**src/rtl/cpu_types_pkg.sv**
```systemverilog
// Shared CPU types for the fetch stage: word type, fetch FSM states, IF/ID record and helpers.
package cpu_types_pkg;

    typedef logic [31:0] word_t;

    typedef enum logic [1:0] {
        FETCH,
        DRAIN,
        HALTED
    } fetch_state_t;

    localparam word_t NOP_INSTR = 32'h0;

    typedef struct packed {
        word_t instr;
        word_t pc;
        word_t npc;
        logic  valid;
    } ifid_t;

    localparam ifid_t IFID_BUBBLE = '{instr: NOP_INSTR, pc: 32'h0, npc: 32'h0, valid: 1'b0};

    // Branch/jump targets are word addresses; the two low bits are discarded.
    function automatic word_t word_align(input word_t addr);
        return addr & ~32'd3;
    endfunction

endpackage

```
**src/rtl/fetch_stage_pipe_latch_ifid.sv**
```systemverilog
// IF/ID pipeline register: clear inserts a bubble, enable captures a new record, else hold.
module pipe_latch_ifid
    import cpu_types_pkg::*;
(
    input  logic  CLK,
    input  logic  nRST,
    input  logic  enable,
    input  logic  clear,
    input  ifid_t d,
    output ifid_t q
);

    always_ff @(posedge CLK) begin
        if (!nRST) begin
            q <= IFID_BUBBLE;
        end else if (clear) begin
            q <= IFID_BUBBLE;
        end else if (enable) begin
            q <= d;
        end
    end

endmodule

```
**src/rtl/fetch_stage.sv**
```systemverilog
// Instruction-fetch stage: owns the PC, the icache request and the FETCH/DRAIN/HALTED FSM,
// and feeds the IF/ID latch with fetched words or bubbles.
module fetch_stage
    import cpu_types_pkg::*;
#(
    parameter word_t PC_INIT = 32'h0000_0000
) (
    input  logic  CLK,
    input  logic  nRST,
    input  logic  ihit,
    input  word_t iload,
    output logic  imemREN,
    output word_t imemaddr,
    input  logic  stall,
    input  logic  flush,
    input  logic  redirect_en,
    input  word_t redirect_pc,
    input  logic  halt_dec,
    output word_t instr_out,
    output word_t pc_out,
    output word_t npc_out,
    output logic  valid_out
);

    fetch_state_t state, state_next;
    word_t        pc, pc_next;
    word_t        tgt, tgt_next;
    word_t        pc_plus4;
    logic         advance;
    logic         bubble;
    ifid_t        ifid_d;
    ifid_t        ifid_q;

    assign pc_plus4 = pc + 32'd4;

    always_ff @(posedge CLK) begin
        if (!nRST) begin
            state <= FETCH;
            pc    <= PC_INIT;
            tgt   <= 32'h0;
        end else begin
            state <= state_next;
            pc    <= pc_next;
            tgt   <= tgt_next;
        end
    end

    always_comb begin
        state_next = state;
        pc_next    = pc;
        tgt_next   = tgt;
        advance    = 1'b0;
        bubble     = 1'b0;
        unique case (state)
            FETCH: begin
                if (redirect_en) begin
                    bubble = 1'b1;
                    if (ihit) begin
                        pc_next = word_align(redirect_pc);
                    end else begin
                        tgt_next   = word_align(redirect_pc);
                        state_next = DRAIN;
                    end
                end else if (flush) begin
                    bubble = 1'b1;
                    if (ihit) begin
                        pc_next = pc_plus4;
                    end
                end else if (stall) begin
                    bubble = 1'b0;
                end else if (halt_dec && valid_out) begin
                    bubble     = 1'b1;
                    state_next = HALTED;
                end else if (ihit) begin
                    advance = 1'b1;
                    pc_next = pc_plus4;
                end else begin
                    bubble = 1'b1;
                end
            end
            // The miss in flight keeps its address; the newest redirect target wins on completion.
            DRAIN: begin
                bubble = redirect_en || flush || !stall;
                if (redirect_en) begin
                    tgt_next = word_align(redirect_pc);
                end
                if (ihit) begin
                    pc_next    = tgt_next;
                    state_next = FETCH;
                end
            end
            HALTED: begin
                bubble = 1'b1;
                if (redirect_en) begin
                    pc_next    = word_align(redirect_pc);
                    state_next = FETCH;
                end
            end
            default: begin
                state_next = FETCH;
            end
        endcase
    end

    assign ifid_d = '{instr: iload, pc: pc, npc: pc_plus4, valid: 1'b1};

    pipe_latch_ifid u_ifid (
        .CLK    (CLK),
        .nRST   (nRST),
        .enable (advance),
        .clear  (bubble),
        .d      (ifid_d),
        .q      (ifid_q)
    );

    assign imemREN   = (state != HALTED);
    assign imemaddr  = pc;
    assign instr_out = ifid_q.instr;
    assign pc_out    = ifid_q.pc;
    assign npc_out   = ifid_q.npc;
    assign valid_out = ifid_q.valid;

endmodule

```
**config.mk**
```make
export PLATFORM = ihp-sg13g2
export DESIGN_NAME = fetch_stage
export DESIGN_NICKNAME = d
export VERILOG_FILES = /design/src/rtl/cpu_types_pkg.sv /design/src/rtl/fetch_stage_pipe_latch_ifid.sv /design/src/rtl/fetch_stage.sv
export SDC_FILE = /design/constraint.sdc
export NUM_CORES = 1
export LEC_CHECK = 0
export BUFFER_PORTS_ARGS = -buffer_cell sg13g2_buf_2
export CORE_AREA = 20 20 189 192
export DETAILED_ROUTE_END_ITERATION = 10
export DIE_AREA = 0 0 209 212
export PLACE_DENSITY = 0.82
export SLEW_MARGIN = 10
export SYNTH_ARGS = -nofsm -noshare
export SYNTH_HDL_FRONTEND = slang
export SYNTH_SLANG_ARGS = --single-unit
```
**constraint.sdc**
```tcl
create_clock -name CLK -period 1.5 [get_ports CLK]
set_input_delay 0.3 -clock CLK [delete_from_list [all_inputs] [get_ports CLK]]
set_output_delay 0.3 -clock CLK [all_outputs]
set_load 0.05 [all_outputs]
```
**ihp-sg13g2_excerpts/config.mk**
```make
# From ihp-sg13g2/config.mk (excerpt)
# The design's config.mk overrides what is set with ?=.
export DONT_USE_CELLS += \
sg13g2_lgcp_1 \
sg13g2_sighold \
sg13g2_slgcp_1 \
sg13g2_dfrbp_2
export CORE_MARGIN ?= 17.5
export PLACE_DENSITY ?= 0.65
export MIN_ROUTING_LAYER    ?= Metal2
export MAX_ROUTING_LAYER    ?= Metal5
```
**ihp-sg13g2_excerpts/tech.lef**
```lef
# From ihp-sg13g2/lef/sg13g2_tech.lef (excerpt)
LAYER Metal1
  TYPE ROUTING ;
  DIRECTION HORIZONTAL ;
  PITCH 0.42 ;
  WIDTH 0.16 ;
END Metal1
LAYER Metal2
  TYPE ROUTING ;
  DIRECTION VERTICAL ;
  PITCH 0.48 ;
  WIDTH 0.20 ;
END Metal2
LAYER Metal3
  TYPE ROUTING ;
  DIRECTION HORIZONTAL ;
  PITCH 0.42 ;
  WIDTH 0.20 ;
END Metal3
LAYER Metal4
  TYPE ROUTING ;
  DIRECTION VERTICAL ;
  PITCH 0.48 ;
  WIDTH 0.20 ;
END Metal4
LAYER Metal5
  TYPE ROUTING ;
  DIRECTION HORIZONTAL ;
  PITCH 0.42 ;
  WIDTH 0.20 ;
END Metal5
# From ihp-sg13g2/lef/sg13g2_stdcell.lef (excerpt)
SITE CoreSite
  CLASS CORE ;
  SIZE 0.48 BY 3.78 ;
END CoreSite
```
**ihp-sg13g2_excerpts/setRC.tcl**
```tcl
# From ihp-sg13g2/setRC.tcl (excerpt)
# Resistance in kohm and capacitance in pF, per um of wire. Final timing uses extracted values instead.
set_layer_rc -layer Metal2 -resistance 2.53519E-03 -capacitance 1.69121E-04
set_layer_rc -layer Metal3 -resistance 1.54329E-03 -capacitance 1.82832E-04
set_layer_rc -layer Metal4 -resistance 6.31424E-04 -capacitance 1.66454E-04
set_layer_rc -layer Metal5 -resistance 6.84051E-04 -capacitance 8.57431E-05
set_wire_rc -signal -resistance 2.07259E-03 -capacitance 1.73072E-04
set_wire_rc -clock -resistance 2.48603E-03 -capacitance 1.44812E-04
```
**ihp-sg13g2_excerpts/cells.lib**
```liberty
/* Parts of the Liberty data used for synthesis and timing (excerpt, values as in the source). It
   holds, for a selection of cell families, the type with the most total area after synthesis (run
   1). Some cells of the worst setup path after layout (run 1) are included. Some of that path's
   arcs have their delay table, with only the index points near the path's slews and loads. Of an
   arc's conditions, only those that set its delay on the path are kept. Everything else is left
   out. */
/* ihp-sg13g2/lib/sg13g2_stdcell_typ_1p20V_25C.lib */
library (sg13g2_stdcell_typ_1p20V_25C) {
  delay_model : table_lookup;
  capacitive_load_unit (1,pf);
  leakage_power_unit : "1pW";
  time_unit : "1ns";
  voltage_unit : "1V";
  input_threshold_pct_fall : 50;
  input_threshold_pct_rise : 50;
  nom_temperature : 25;
  nom_voltage : 1.2;
  output_threshold_pct_fall : 50;
  output_threshold_pct_rise : 50;
  slew_lower_threshold_pct_fall : 20;
  slew_lower_threshold_pct_rise : 20;
  slew_upper_threshold_pct_fall : 80;
  slew_upper_threshold_pct_rise : 80;
  operating_conditions (sg13g2_stdcell_typ_1p20V_25C) {
    process : 1;
    temperature : 25;
    voltage : 1.2;
  }
  lu_table_template (TIMING_DELAY_7x7ds1) {
    variable_1 : input_net_transition;
    variable_2 : total_output_net_capacitance;
  }
  cell (sg13g2_a21oi_1) {
    area : 9.072;
    cell_leakage_power : 114.477;
    pin (Y) {
      direction : "output";
      function : "!((A1*A2)+B1)";
      max_capacitance : 0.3;
    }
    pin (A1) {
      direction : "input";
      capacitance : 0.00301392;
    }
    pin (A2) {
      direction : "input";
      capacitance : 0.00304949;
    }
    pin (B1) {
      direction : "input";
      capacitance : 0.00287829;
    }
  }
  cell (sg13g2_a221oi_1) {
    area : 14.5152;
    pin (Y) {
      direction : "output";
      function : "!((A1*A2)+(B1*B2)+C1)";
      max_capacitance : 0.3;
      timing () {
        related_pin : "C1";
        timing_sense : negative_unate;
        timing_type : combinational;
        when : "(A1 * !A2 * !B1 * !B2)";
        cell_fall (TIMING_DELAY_7x7ds1) {
          index_1 ("0.0966, 0.174");
          index_2 ("0.001, 0.0234");
          values ( \
            "0.0502378, 0.123184", \
            "0.0638506, 0.158274" \
          );
        }
      }
    }
    pin (A1) {
      direction : "input";
      capacitance : 0.00296655;
    }
    pin (A2) {
      direction : "input";
      capacitance : 0.00300247;
    }
    pin (B1) {
      direction : "input";
      capacitance : 0.00292453;
    }
    pin (B2) {
      direction : "input";
      capacitance : 0.00302059;
    }
    pin (C1) {
      direction : "input";
      capacitance : 0.0028559;
    }
  }
  cell (sg13g2_and4_1) {
    area : 14.5152;
    pin (X) {
      direction : "output";
      function : "(A*B*C*D)";
      max_capacitance : 0.3;
      timing () {
        related_pin : "C";
        timing_sense : positive_unate;
        timing_type : combinational;
        cell_rise (TIMING_DELAY_7x7ds1) {
          index_1 ("0.0186, 0.0966");
          index_2 ("0.001, 0.0234, 0.039");
          values ( \
            "0.135677, 0.218892, 0.264012", \
            "0.163985, 0.247489, 0.292928" \
          );
        }
      }
    }
    pin (A) {
      direction : "input";
      capacitance : 0.00236977;
    }
    pin (B) {
      direction : "input";
      capacitance : 0.00249579;
    }
    pin (C) {
      direction : "input";
      capacitance : 0.00249119;
    }
    pin (D) {
      direction : "input";
      capacitance : 0.00249915;
    }
  }
  cell (sg13g2_buf_1) {
    area : 7.2576;
    pin (X) {
      direction : "output";
      function : "A";
      max_capacitance : 0.3;
      timing () {
        related_pin : "A";
        timing_sense : positive_unate;
        timing_type : combinational;
        cell_rise (TIMING_DELAY_7x7ds1) {
          index_1 ("0.0186, 0.0966, 0.174");
          index_2 ("0.001, 0.0234, 0.039, 0.0648");
          values ( \
            "0.0497009, 0.115315, 0.158891, 0.230819", \
            "0.0829743, 0.149228, 0.192875, 0.26469", \
            "0.103788, 0.170779, 0.214343, 0.286279" \
          );
        }
      }
    }
    pin (A) {
      direction : "input";
      capacitance : 0.00226339;
    }
  }
  cell (sg13g2_dfrbpq_1) {
    area : 48.9888;
    cell_leakage_power : 510.516;
    pin (Q) {
      direction : "output";
      function : "IQ";
      max_capacitance : 0.3;
    }
    pin (CLK) {
      direction : "input";
      capacitance : 0.00276968;
    }
    pin (D) {
      direction : "input";
      capacitance : 0.00141962;
    }
    pin (RESET_B) {
      direction : "input";
      capacitance : 0.00508666;
    }
    ff (IQ,IQN) {
      clear : "RESET_B'";
      clocked_on : "CLK";
      next_state : "D";
    }
  }
  cell (sg13g2_dfrbpq_2) {
    area : 50.8032;
    pin (Q) {
      direction : "output";
      function : "IQ";
      max_capacitance : 0.6;
      timing () {
        related_pin : "CLK";
        timing_sense : non_unate;
        timing_type : rising_edge;
        cell_rise (TIMING_DELAY_7x7ds1) {
          index_1 ("0.0186, 0.0966");
          index_2 ("0.001, 0.0468");
          values ( \
            "0.167479, 0.239245", \
            "0.205028, 0.276785" \
          );
        }
      }
    }
    pin (CLK) {
      direction : "input";
      capacitance : 0.00277906;
    }
    pin (D) {
      direction : "input";
      capacitance : 0.00142328;
    }
    pin (RESET_B) {
      direction : "input";
      capacitance : 0.00513072;
    }
    ff (IQ,IQN) {
      clear : "RESET_B'";
      clocked_on : "CLK";
      next_state : "D";
    }
  }
  cell (sg13g2_nand2_1) {
    area : 7.2576;
    cell_leakage_power : 81.2456;
    pin (Y) {
      direction : "output";
      function : "!(A*B)";
      max_capacitance : 0.3;
    }
    pin (A) {
      direction : "input";
      capacitance : 0.00288593;
    }
    pin (B) {
      direction : "input";
      capacitance : 0.00297812;
    }
  }
  cell (sg13g2_nor3_1) {
    area : 9.072;
    pin (Y) {
      direction : "output";
      function : "!(A+B+C)";
      max_capacitance : 0.3;
      timing () {
        related_pin : "C";
        timing_sense : negative_unate;
        timing_type : combinational;
        cell_rise (TIMING_DELAY_7x7ds1) {
          index_1 ("0.174, 0.3294");
          index_2 ("0.001, 0.0234");
          values ( \
            "0.0963977, 0.315647", \
            "0.11943, 0.375461" \
          );
        }
      }
    }
    pin (A) {
      direction : "input";
      capacitance : 0.00301098;
    }
    pin (B) {
      direction : "input";
      capacitance : 0.00302226;
    }
    pin (C) {
      direction : "input";
      capacitance : 0.00289876;
    }
  }
  cell (sg13g2_o21ai_1) {
    area : 9.072;
    pin (Y) {
      direction : "output";
      function : "!((A1+A2)*B1)";
      max_capacitance : 0.3;
      timing () {
        related_pin : "A2";
        timing_sense : negative_unate;
        timing_type : combinational;
        cell_rise (TIMING_DELAY_7x7ds1) {
          index_1 ("0.0966, 0.174, 0.3294");
          index_2 ("0.001, 0.0234");
          values ( \
            "0.0878974, 0.251992", \
            "0.108542, 0.286795", \
            "0.138326, 0.351492" \
          );
        }
      }
    }
    pin (A1) {
      direction : "input";
      capacitance : 0.00337155;
    }
    pin (A2) {
      direction : "input";
      capacitance : 0.0033406;
    }
    pin (B1) {
      direction : "input";
      capacitance : 0.00320963;
    }
  }
}
```
======== After elaboration in Yosys (flattened, before gate mapping) ========
Cells that the tools add are included.
word-level totals
  output and inout port bits .............. 130
  register bits after elaboration ......... 163
  input bits .............................. 71
  logic and storage cells ................. 67
operators by class
  add/sub/neg operators ................... 1
  reduce and logical (&&, ||, !) cells .... 11
  muxes and demuxes ....................... 33
  equality and inequality tests ........... 14
  bitwise gates (word level) .............. 1
operator list
  kind                     count
  $mux W32                 11
  $pmux W32 S3             1
  $pmux W32 S2             1
  $add A32 B3 Y32 const B  1
  $ne A3 B3 Y1 const B     5
  $mux W2                  7
  $reduce_and A6 Y1        2
  $mux W1                  11
  $ne A2 B2 Y1 const B     5
  $ne A4 B4 Y1 const B     2
  $pmux W2 S3              1
  $pmux W1 S3              1
  $reduce_and A3 Y1        1
  $reduce_bool A3 Y1       1
  $eq A2 B1 Y1 const B     1
  $eq A2 B2 Y1 const B     1
  $logic_not A2 Y1         1
  $logic_or A1 B1 Y1       2
  $reduce_bool A2 Y1       1
  $reduce_or A2 Y1         1
  $logic_and A1 B1 Y1      1
  $logic_not A1 Y1         1
  $not A1 Y1               1

======== Longest topological paths before layout ========
Gate-level depths: netlist (run 1).
  depth in word-level cells ............... 7
  gate-level depth with buffers ........... 9
  gate-level depth less buffers ........... 5

======== Hierarchy ========
From an unflattened synthesis (run 1), not the netlist that was laid out.
unflattened totals
  cells, all modules ...................... 975
  area total of the unflattened synthesis .. 15889.7 µm²
modules (own cells, without submodules)
  module           area an instance (µm²)  times used  cells each
  fetch_stage      8051.5                  1           553
  pipe_latch_ifid  7838.2                  1           422

======== Least setup slack after synthesis (run 1) ========
No wires, ideal clock.
  kind .................................... flip-flop to flip-flop
  start ................................... reg pc[4], in the netlist imemaddr[4]
  end ..................................... reg pc[19], in the netlist imemaddr[19]
  stages on the path, launching flop included .. 9
  path buffers ............................ 3
  arrival ................................. 1.399 ns
  required time ........................... 1.376 ns
  setup slack ............................. -0.023 ns
  period minus slack after synthesis ...... 1.523 ns
  cell sequence ........................... dfrbpq_1 -> buf_8 -> and4_1 -> buf_8 -> and4_1 -> buf_8 -> nand3_1 -> and4_1 -> or4_1
on the way
  longest elaborated chain between the ends .. 7
RTL lines
  what                    RTL line                              text
  start, declared         fetch_stage.sv:26                     word_t pc, pc_next;
  start signal, assigned  fetch_stage.sv:43                     pc <= pc_next;
  $add A32 B3 Y32 (*)     fetch_stage.sv:34                     assign pc_plus4 = pc + 32'd4;
  $mux W32 (*)            fetch_stage.sv:66, fetch_stage.sv:74
  $mux W32                fetch_stage.sv:71                     end else if (halt_dec && valid_out) begin
  $mux W32                fetch_stage.sv:69                     end else if (stall) begin
  $mux W32 (*)            fetch_stage.sv:64                     end else if (flush) begin
  $mux W32 (*)            fetch_stage.sv:56                     if (redirect_en) begin
  $pmux W32 S3 (*)        fetch_stage.sv:54                     unique case (state)
Every way passes the cells marked *; elsewhere a longest branch is shown, timed or not. The select of a mux whose other input is x is not followed.
A chain may end at the register's enable or synchronous reset.

======== Worst setup path after layout (run 1) ========
  start ................................... reg pc[4], in the netlist imemaddr[4]
  end ..................................... reg pc[9], in the netlist imemaddr[9]
Same word-level chain as after synthesis.

======== The excerpt's cells in the synthesized netlist (run 1) ========
cells by type
  cell type         count  area (µm²)
  dfrbpq_1          161    7887.2
  nand2_1           174    1262.8
  a21oi_1           135    1224.7
  o21ai_1           38     344.7
  buf_1             39     283.0
  nor3_1            27     244.9
  a221oi_1          16     232.2
  and4_1            7      101.6
  other types (25)  392    4170.5
  all cells         989    15751.8

======== Slew, load and delay along the final worst setup path (run 1) ========
Extracted parasitics: loads include the wires, and delays are computed at the effective capacitance, not at the whole load.
start of the path
  kind .................................... flip-flop to flip-flop
  clock arrival at the launching flip-flop .. 0.3715 ns
arcs
  cell type  timing arc  edge in and out  input wire delay (ns)  slew at the input (ns)  fanout  load capacitance (pF)  cell delay (ns)  arrival at the output (ns)
  dfrbpq_2   CLK->Q      rise->rise       0.0000                 0.0272                  2       0.0089                 0.1840           0.5555
  and4_1     C->X        rise->rise       0.0001                 0.0329                  3       0.0162                 0.1973           0.7529
  buf_1      A->X        rise->rise       0.0002                 0.0884                  6       0.0260                 0.1526           0.9057
  buf_1      A->X        rise->rise       0.0004                 0.1122                  6       0.0234                 0.1534           1.0594
  nand4_1    D->Y        rise->fall       0.0002                 0.1018                  3       0.0189                 0.2548           1.3144
  nor3_1     C->Y        fall->rise       0.0002                 0.2411                  1       0.0063                 0.1618           1.4764
  a221oi_1   C1->Y       rise->fall       0.0001                 0.1435                  1       0.0080                 0.0853           1.5618
  o21ai_1    A2->Y       fall->rise       0.0001                 0.1062                  1       0.0059                 0.1267           1.6886
end of the path
  arrival ................................. 1.6886 ns
  required time ........................... 1.7328 ns
  setup slack ............................. 0.0441 ns

==> flow_summary.ini, run 1 <==
[route]
drt-total-wl_um = 38100
vias = 8363
routedWlPerCell_um = 26.0
dr.pass1.iters = 5
routed_via_density = 5.72
drtIter0Drc = 484
ant_nets = 0
drc_errors = 0

[pwr]
power.density_nw_per_um2 = 552
leakage_nw = 598
irDropWorstVdd_mv = 8.18
finalPower_mw = 11.3

[finish]
multi_input_area_um2 = 6530
final_cell_mix = 215 x buf_2, 174 x nand2_1, 161 x tiehi
area_delta_synth_final_pct = 30.3
fillers = 1293
final_cell_area_um2 = 20500
n_antenna_cell = 0
seqCellArea_um2 = 7890
drive_above_1_share = 0.203
layout_commonest_cell = buf_2
finish.utilization = 0.732
nets = 1534
instances_no_fill = 1463

[sta]
hold_viol_final = 0
finalSetupViolCount = 0
min_period_ns = 1.46
drv_slew = 0
tightest_slew_ns = 0.331
final.setup.tns_ns = 0
slew-limit-headroom = 0.868
holdWs_ns = 0.0750
max_freq_ghz = 0.687
worst_slack_ns = 0.0441
rsz0062_at_grt = no
fin_worst_skew_ns = 0.00682
fin_crit_sh = 0.971
drv_fanout = 1

[critical_path]
reg2regPathDepth = 7
path_class = flip-flop to flip-flop
critical_path.slowest_cell = nand4_1
startpoint_type = flip-flop
max_stage_delay_ns = 0.25
end_kind = flip-flop
cp_data_required_time_ns = 1.73
critPathArrivalTime_ns = 1.69
cp_max_fo = 6
path_cells = and4_1, buf_1, buf_1, nand4_1, nor3_1, a221oi_1, o21ai_1
cp_common_cell = buf_1

[floorplanning]
taps = 0
die_x_um = 209
core_um2 = 28000
row_count = 44
io_pins = 201
dieHeight_um = 212
floorplan.die_area_um2 = 44300
start_util = 0.562

[clocking]
clk_pin_slew_ns = 0.03
clock_latency_ns = 0.37
numClockSinks = 161
cts-buffers-inserted = 49
htree_levels = 5
cts-root-buf = buf_8
cts_tree = built
cts_max_path_buffers = 3

[synthesis]
syn_inst = 989
yosysTopAreaCell = dfrbpq_1
synth.avg_cell_area_um2 = 15.9
netlist.area_leader.share = 0.501
synth.yosys.warnings = 1
ys_ff_latch = 161
ys_seq_area_frac = 0.501
synth.cell_area_um2 = 15800
synthDistinctLibCells = 33
ys_top_cells_by_area = dfrbpq_1 50%, nand2_1 8.0%, a21oi_1 7.8%

[global_routing]
antenna_found_initial = 0
grt_pass1_vias = 8450
globalRouteTotalUtil = 0.114
overflow = 0
grt_pass1_wl_um = 58100
grt_start_max_net_pins = 17

[placement]
dp_cells = 1409
post-dp-hpwl_um = 30000
dp_slack_ns = -0.0132
place.gp.congestion = 0.607
port_buffers = 198
post_dp_cell_area_um2 = 19000

[status]
status = complete, but fails checks
violations = max-fanout violations

[worst_hold_path]
hp-class = input pin to flip-flop
hold_depth = 2

[run]
cap_violations = 0
-- path summary, 6_finish.rpt --
| kind | slack, ns | from | to |
|---|---|---|---|
| worst max register to register | 0.04 | imemaddr[4]$_SDFFE_PN0P_ | imemaddr[9]$_SDFFE_PN0P_ |
| worst min register to register | 0.27 | tgt[0]$_SDFFE_PN0P_ | tgt[0]$_SDFFE_PN0P_ |
| worst min-delay path | 0.07 | ihit | state[0]$_SDFFE_PN0P_ |
| worst max-delay path | 0.04 | imemaddr[4]$_SDFFE_PN0P_ | imemaddr[9]$_SDFFE_PN0P_ |
-- synth_stat cells --
| cell | instances |
|---|---|
| xnor2_1 | 15 |
| dfrbpq_1 | 161 |
| xor2_1 | 6 |
| nor2_2 | 1 |
| a21oi_1 | 135 |
| or4_1 | 1 |
| nand2b_1 | 39 |
| buf_8 | 16 |
| nand2_1 | 174 |
| buf_4 | 12 |
| nand3_1 | 34 |
| a22oi_1 | 22 |
| nor2_1 | 67 |
| and3_1 | 5 |
| or2_1 | 3 |
| nand4_1 | 23 |
| buf_1 | 39 |
| nor2b_2 | 1 |
| nand3b_1 | 4 |
| nor4_2 | 8 |
| buf_2 | 43 |
| o21ai_1 | 38 |
| or3_1 | 5 |
| mux2_1 | 11 |
| nor2b_1 | 8 |
| a221oi_1 | 16 |
| nor3_1 | 27 |
| a21o_1 | 11 |
| tiehi | 1 |
| and4_1 | 7 |
| nor4_1 | 8 |
| inv_1 | 20 |
| and2_1 | 28 |
-- cell families after synthesis --
group	after synthesis	share of synthesized area
and+or+nand+nor	443	0.244
AOI/OAI and AO/OA	222	0.138
DFF	161	0.501
buffers and inverters	130	0.0847
xor gates and xnor gates	21	0.0194
muxes	11	0.0127
other	1	0.000461
-- power breakdown --
group	switching, mW	internal [mW]
Sequential	0.0357	5.93
Clock	1.44	3.17
Combinational	0.487	0.261
Total	1.97	9.36
-- repair_timing --
item,in CTS,in global routing
hold buffers,0,0
gates resized for setup,0,1
setup endpoints to repair,0,9
setup buffers,0,3
-- state kept, by name, indices dropped and copies added (netlist names) --
name and flops:
imemaddr 32, state 2, tgt 32, u_ifid.q 95
-- cell type report --
| type | instances | share of cell area |
|---|---|---|
| Sequential cell | 161 | 0.385 |
| Multi-Input combinational cell | 697 | 0.318 |
| Timing Repair Buffer | 373 | 0.161 |
| Clock buffer | 50 | 0.0736 |
| Tie cell | 161 | 0.0569 |
| Inverter | 20 | 0.00530 |
| Clock inverter | 1 | 0.000265 |
-- metal layers --
metal	routed length [um]	global-route usage	vias to the layer above
Metal3	18000	0.189	239
Metal2	18900	0.276	3831
Metal4	1200	0.000201	4
Metal5	13	0	-
Metal1	-	-	4289
-- critical path, delay by kind of cell, from the launching register on --
family / cells / cell delay [ns]
buffers and inverters: 2 / 0.30
DFF: 1 / 0.18
and+or+nand+nor: 3 / 0.61
AOI/OAI and AO/OA: 2 / 0.22
Note: power is estimated with default switching activity, not from simulation.
==> run 2: changes to the inputs <==
Settings changed: REMOVE_ABC_BUFFERS set to 1.
==> run 2 against run 1 <==
  * The flow still finishes with violations (max-fanout violations)
  * Clock power about the same
  * Register-to-register slack better by 0.04 ns
  * Maximum frequency up 2.8%
  * Via count fell by 0.86%
  * Total power hardly changed
  * Sequential power about the same
  * Global-route usage barely moved
  * Clock-buffer cell count fell by 1
  * Routed wire length down 0.28%
  * Worst hold slack better by 0.0017 ns
  * First-iteration DRC count increased by 14%
  * Critical endpoint is now imemaddr[31]$_SDFFE_PN0P_
  * Largest power group unchanged
==> flow_summary.ini, run 2 (synthesis gave the netlist of run 1 again) <==
[placement]
dp_slack_ns = -0.0210
place.gp.congestion = 0.592
post-dp-hpwl_um = 29600
port_buffers = 198

[route]
drtIter0Drc = 552
dr.pass1.iters = 7
routed_via_density = 5.66
drt-total-wl_um = 38000
ant_nets = 0
vias = 8291
drc_errors = 0
routedWlPerCell_um = 25.9

[critical_path]
cp_data_required_time_ns = 1.74
end_kind = flip-flop
max_stage_delay_ns = 0.29
critical_path.slowest_cell = and4_2
path_class = flip-flop to flip-flop
cpLargestDelayFamily = simple AND/OR/NAND/NOR gates
path_cells = and4_2, and4_2, buf_1, nand4_1, buf_2, buf_1, mux2_1, o21ai_1
startpoint_type = flip-flop
critPathArrivalTime_ns = 1.66
cp_max_fo = 7
cp_num_buf_inv = 3

[finish]
area_delta_synth_final_pct = 31.2
finish.utilization = 0.738
n_antenna_cell = 0
drive_above_1_share = 0.212
fillers = 1298
top_register = u_ifid.q
seqCellArea_um2 = 7890
largest_reg_flops = 95
multi_input_area_um2 = 6530
final_cell_mix = 221 x buf_2, 174 x nand2_1, 161 x tiehi
layout_commonest_cell = buf_2
nets = 1538

[clocking]
clk_pin_slew_ns = 0.03
htree_levels = 5
cts-buffers-inserted = 49
numClockSinks = 161
cts-root-buf = buf_8
cts_hold_buf = 0
cts_tree = built
clock_latency_ns = 0.38
cts_max_path_buffers = 3

[pwr]
irDropWorstVdd_mv = 28.6
leakage_nw = 590
power.density_nw_per_um2 = 548

[floorplanning]
row_count = 44
die_x_um = 209
core_um2 = 28000
io_pins = 201
start_util = 0.562
dieHeight_um = 212
taps = 0
floorplan.die_area_um2 = 44300

[sta]
fin_worst_skew_ns = 0.0206
slew-limit-headroom = 0.901
drv_fanout = 1
hold_viol_final = 0
holdWs_ns = 0.0767
drv_slew = 0
finalSetupViolCount = 0
worst_slack_ns = 0.0844
tightest_slew_ns = 0.248
max_freq_ghz = 0.706
fin_crit_sh = 0.944
min_period_ns = 1.42

[global_routing]
grt_pass1_vias = 8409
antenna_found_initial = 0
overflow = 0
grt_start_max_net_pins = 17
grt_pass1_wl_um = 58400
globalRouteTotalUtil = 0.114

[status]
violations = max-fanout violations
status = complete, but fails checks

[worst_hold_path]
hp-class = input pin to flip-flop

[run]
cap_violations = 0
==> run 2: layer usage <==
layer   global-route usage  wire [um]
Metal2               0.283      19200
Metal5                   0         22
Metal4             0.00574       1850
Metal3               0.178      16900
==> run 2: path summary, 6_finish.rpt <==
| path | from | endpoint | slack (ns) | cells after the start |
|---|---|---|---|---|
| hold reg to reg | tgt[0]$_SDFFE_PN0P_ | tgt[0]$_SDFFE_PN0P_ | 0.28 | 1 |
| setup reg to reg | imemaddr[2]$_SDFFE_PN0P_ | imemaddr[31]$_SDFFE_PN0P_ | 0.08 | 8 |
| setup / recovery | imemaddr[2]$_SDFFE_PN0P_ | imemaddr[31]$_SDFFE_PN0P_ | 0.08 | 8 |
| hold / removal | ihit | state[0]$_SDFFE_PN0P_ | 0.08 | 2 |
==> run 2: through the flow <==
| stage | area (um^2) | total power, mW | cells | TNS (ns) |
|---|---|---|---|---|
| 2_1_floorplan | 15700 | 6.43 | 1039 | -147.11 |
| 3_3_place_gp | 19000 | 6.73 | 1404 | 0 |
| 3_5_place_dp | 19000 | 6.75 | 1404 | -0.0210 |
| 4_1_cts | 20500 | 11.3 | 1454 | 0 |
| 5_1_grt | 20700 | 11.6 | 1466 | -0.0128 |
| 6_report | 20700 | 11.3 | 1466 | 0 |
==> run 2: power breakdown <==
group          internal, mW  total [mW]  switching (mW)
sequential             5.93        5.97          0.0386
clock                  3.16        4.60            1.44
combinational         0.272       0.755           0.482
total                  9.37        11.3            1.96
==> run 2: repair_timing <==
action | 4_1_cts | 5_1_grt
resized for setup | 0 | 9
endpoints found under the hold margin | 0 | 0
endpoints found under the setup margin | 0 | 23
setup buffers | 0 | 12
==> run 2: final cells by class <==
type	count	share of cell area
sequential	161	0.382
multi-input combinational	697	0.316
timing repair buffer	377	0.168
clock buffer	49	0.0728
tie	161	0.0565
inverter	20	0.00527
clock inverter	1	0.000263
==> run 2: worst reg2reg max path: stages, from the launching register on <==
cell and delay [ns]:
dfrbpq_1 0.19, and4_2 0.22, and4_2 0.29, buf_1 0.11, nand4_1 0.12, buf_2 0.12, buf_1 0.08, mux2_1 0.13
o21ai_1 0.04
==> run 3: changes to the inputs <==
Settings changed: CORE_AREA 20 20 189 192 to 20 20 188 191, CTS_BUF_LIST set to sg13g2_buf_8, DIE_AREA 0 0 209 212 to 0 0 208 211, PLACE_DENSITY 0.82 to 0.83.
==> run 3 against run 2 <==
  * Combinational power shrank 0.7%
  * Routed wire length shrank 2.2%
  * Sequential power is essentially flat
  * Maximum frequency shrank 0.80%
  * Via count shrank 0.25%
  * Sequential cell count is the same
  * Register-to-register slack is essentially flat
  * Clock-buffer cell count is the same
  * Largest cell class unchanged
  * Sequential share of layout area grew 0.78 points
  * Clock power shrank 20%
  * The flow still finishes with violations (max-fanout violations)
  * Clock skew shrank 0.012 ns
  * Worst setup slack lost 0.011 ns
==> flow_summary.ini, run 3 (synthesis gave the netlist of run 1 again) <==
[global_routing]
antenna_found_initial = 0
grt_start_max_net_pins = 17
globalRouteTotalUtil = 0.111
grt_pass1_vias = 8286
grt_pass1_wl_um = 56100
overflow = 0

[floorplanning]
start_util = 0.565
io_pins = 201
dieHeight_um = 211
row_count = 44
die_x_um = 208
floorplan.die_area_um2 = 43900
core_um2 = 27900
taps = 0

[route]
routed_via_density = 5.65
drtIter0Drc = 451
vias = 8270
drt-total-wl_um = 37100
routedWlPerCell_um = 25.4
dr.pass1.iters = 4
ant_nets = 0
drc_errors = 0

[pwr]
power.density_nw_per_um2 = 514
leakage_nw = 595
irDropWorstVdd_mv = 5.90

[clocking]
clk_pin_slew_ns = 0.03
cts_tree = built
htree_levels = 5
cts-buffers-inserted = 49
cts_hold_buf = 0
cts_max_path_buffers = 3
clock_latency_ns = 0.31
cts-root-buf = buf_8
numClockSinks = 161

[finish]
nets = 1536
final_cell_mix = 225 x buf_2, 174 x nand2_1, 161 x tiehi
top_register = u_ifid.q
fillers = 1312
seqCellArea_um2 = 7890
layout_commonest_cell = buf_2
area_delta_synth_final_pct = 28.6
n_antenna_cell = 0
largest_reg_flops = 95
multi_input_area_um2 = 6530
drive_above_1_share = 0.212

[critical_path]
cp_max_fo = 8
cp_data_required_time_ns = 1.66
ff2ff_setup_slack_ns = 0.07
path_class = flip-flop to flip-flop
end_kind = flip-flop
rr_endpoint = u_ifid.q[29]$_SDFFE_PP0P_
r2r-start = imemaddr[5]$_SDFFE_PN0P_
critPathArrivalTime_ns = 1.59
cp_common_cell = and4_2
critPathLaunch = imemaddr[5]$_SDFFE_PN0P_
crit_end = u_ifid.q[29]$_SDFFE_PP0P_
reg2regPathDepth = 7
max_stage_delay_ns = 0.24
startpoint_type = flip-flop
critical_path.slowest_cell = and4_2
path_cells = and4_2, and4_2, buf_4, buf_1, nand3_1, and3_1, nor4_2

[sta]
slew-limit-headroom = 0.898
min_period_ns = 1.43
fin_worst_skew_ns = 0.00851
rsz0062_at_grt = no
drv_slew = 0
hold_viol_final = 0
worst_slack_ns = 0.0730
finalSetupViolCount = 0
tightest_slew_ns = 0.257
final.setup.tns_ns = 0
holdWs_ns = 0.134
fin_crit_sh = 0.951
max_freq_ghz = 0.701
drv_fanout = 1

[status]
status = complete, but fails checks
violations = max-fanout violations

[placement]
dp_slack_ns = -0.0143
place.gp.congestion = 0.540
post-dp-hpwl_um = 29600
port_buffers = 198

[run]
cap_violations = 0

[worst_hold_path]
hp-class = input pin to flip-flop
## run 3: cell types whose count changed in the layout (fill, tap and decap cells not counted)
cell / change
buf_16: -16
buf_8: +14
buf_2: +4
buf_4: -4
nor2_1: -1
nor2_2: +1
## run 3: metrics by stage
| step | utilization | cells | instance area [um^2] | power, mW |
|---|---|---|---|---|
| 3_3_place_gp | 0.684 | 1411 | 19100 | 6.73 |
| 6_report | 0.727 | 1464 | 20300 | 10.4 |
| 4_1_cts | 0.726 | 1461 | 20200 | 10.4 |
| 5_1_grt | 0.727 | 1464 | 20300 | 10.7 |
| 3_5_place_dp | 0.684 | 1411 | 19100 | 6.75 |
| 2_1_floorplan | - | 1039 | 15700 | 6.43 |
## run 3: area by class of cell
cell class                 instances  area share
clock buffer                      49      0.0571
timing repair buffer             375       0.168
sequential                       161       0.389
multi-input combinational        697       0.322
inverter                          20     0.00537
clock inverter                     1    0.000269
tie                              161      0.0577
## run 3: report_power, final
part	switching (mW)	internal [mW]
registers	0.0371	5.93
logic	0.479	0.271
clock network	1.30	2.39
## run 3: how the worst min path moves through the flow
stage	slack, ns	endpoint	startpoint	depth (start not counted)
after floorplan	0.25	tgt[0]$_SDFFE_PN0P_	tgt[0]$_SDFFE_PN0P_	1
final	0.13	state[0]$_SDFFE_PN0P_	ihit	2
after detailed placement	0.27	tgt[1]$_SDFFE_PN0P_	tgt[1]$_SDFFE_PN0P_	1
after CTS	0.12	state[0]$_SDFFE_PN0P_	ihit	2
after global placement	0.27	tgt[1]$_SDFFE_PN0P_	tgt[1]$_SDFFE_PN0P_	1
after global routing	0.12	state[0]$_SDFFE_PN0P_	ihit	2
## run 3: worst max-delay path, delay by kind of cell (launching register included)
| family | cells | cell delay, ns |
|---|---|---|
| DFF | 1 | 0.18 |
| and+or+nand+nor | 5 | 0.86 |
| buffers and inverters | 2 | 0.24 |
## run 3: what timing repair did
item	4_1_cts	5_1_grt
gates resized for setup	0	5
setup buffers	0	3
endpoints found under the setup margin	0	15
## run 3: per-layer routing
| layer | track usage | routed length [um] | vias up |
|---|---|---|---|
| Metal5 | 0 | 0 | - |
| Metal2 | 0.268 | 18700 | 3796 |
| Metal1 | - | - | 4277 |
| Metal4 | 0.00130 | 1360 | 0 |
| Metal3 | 0.181 | 17100 | 197 |
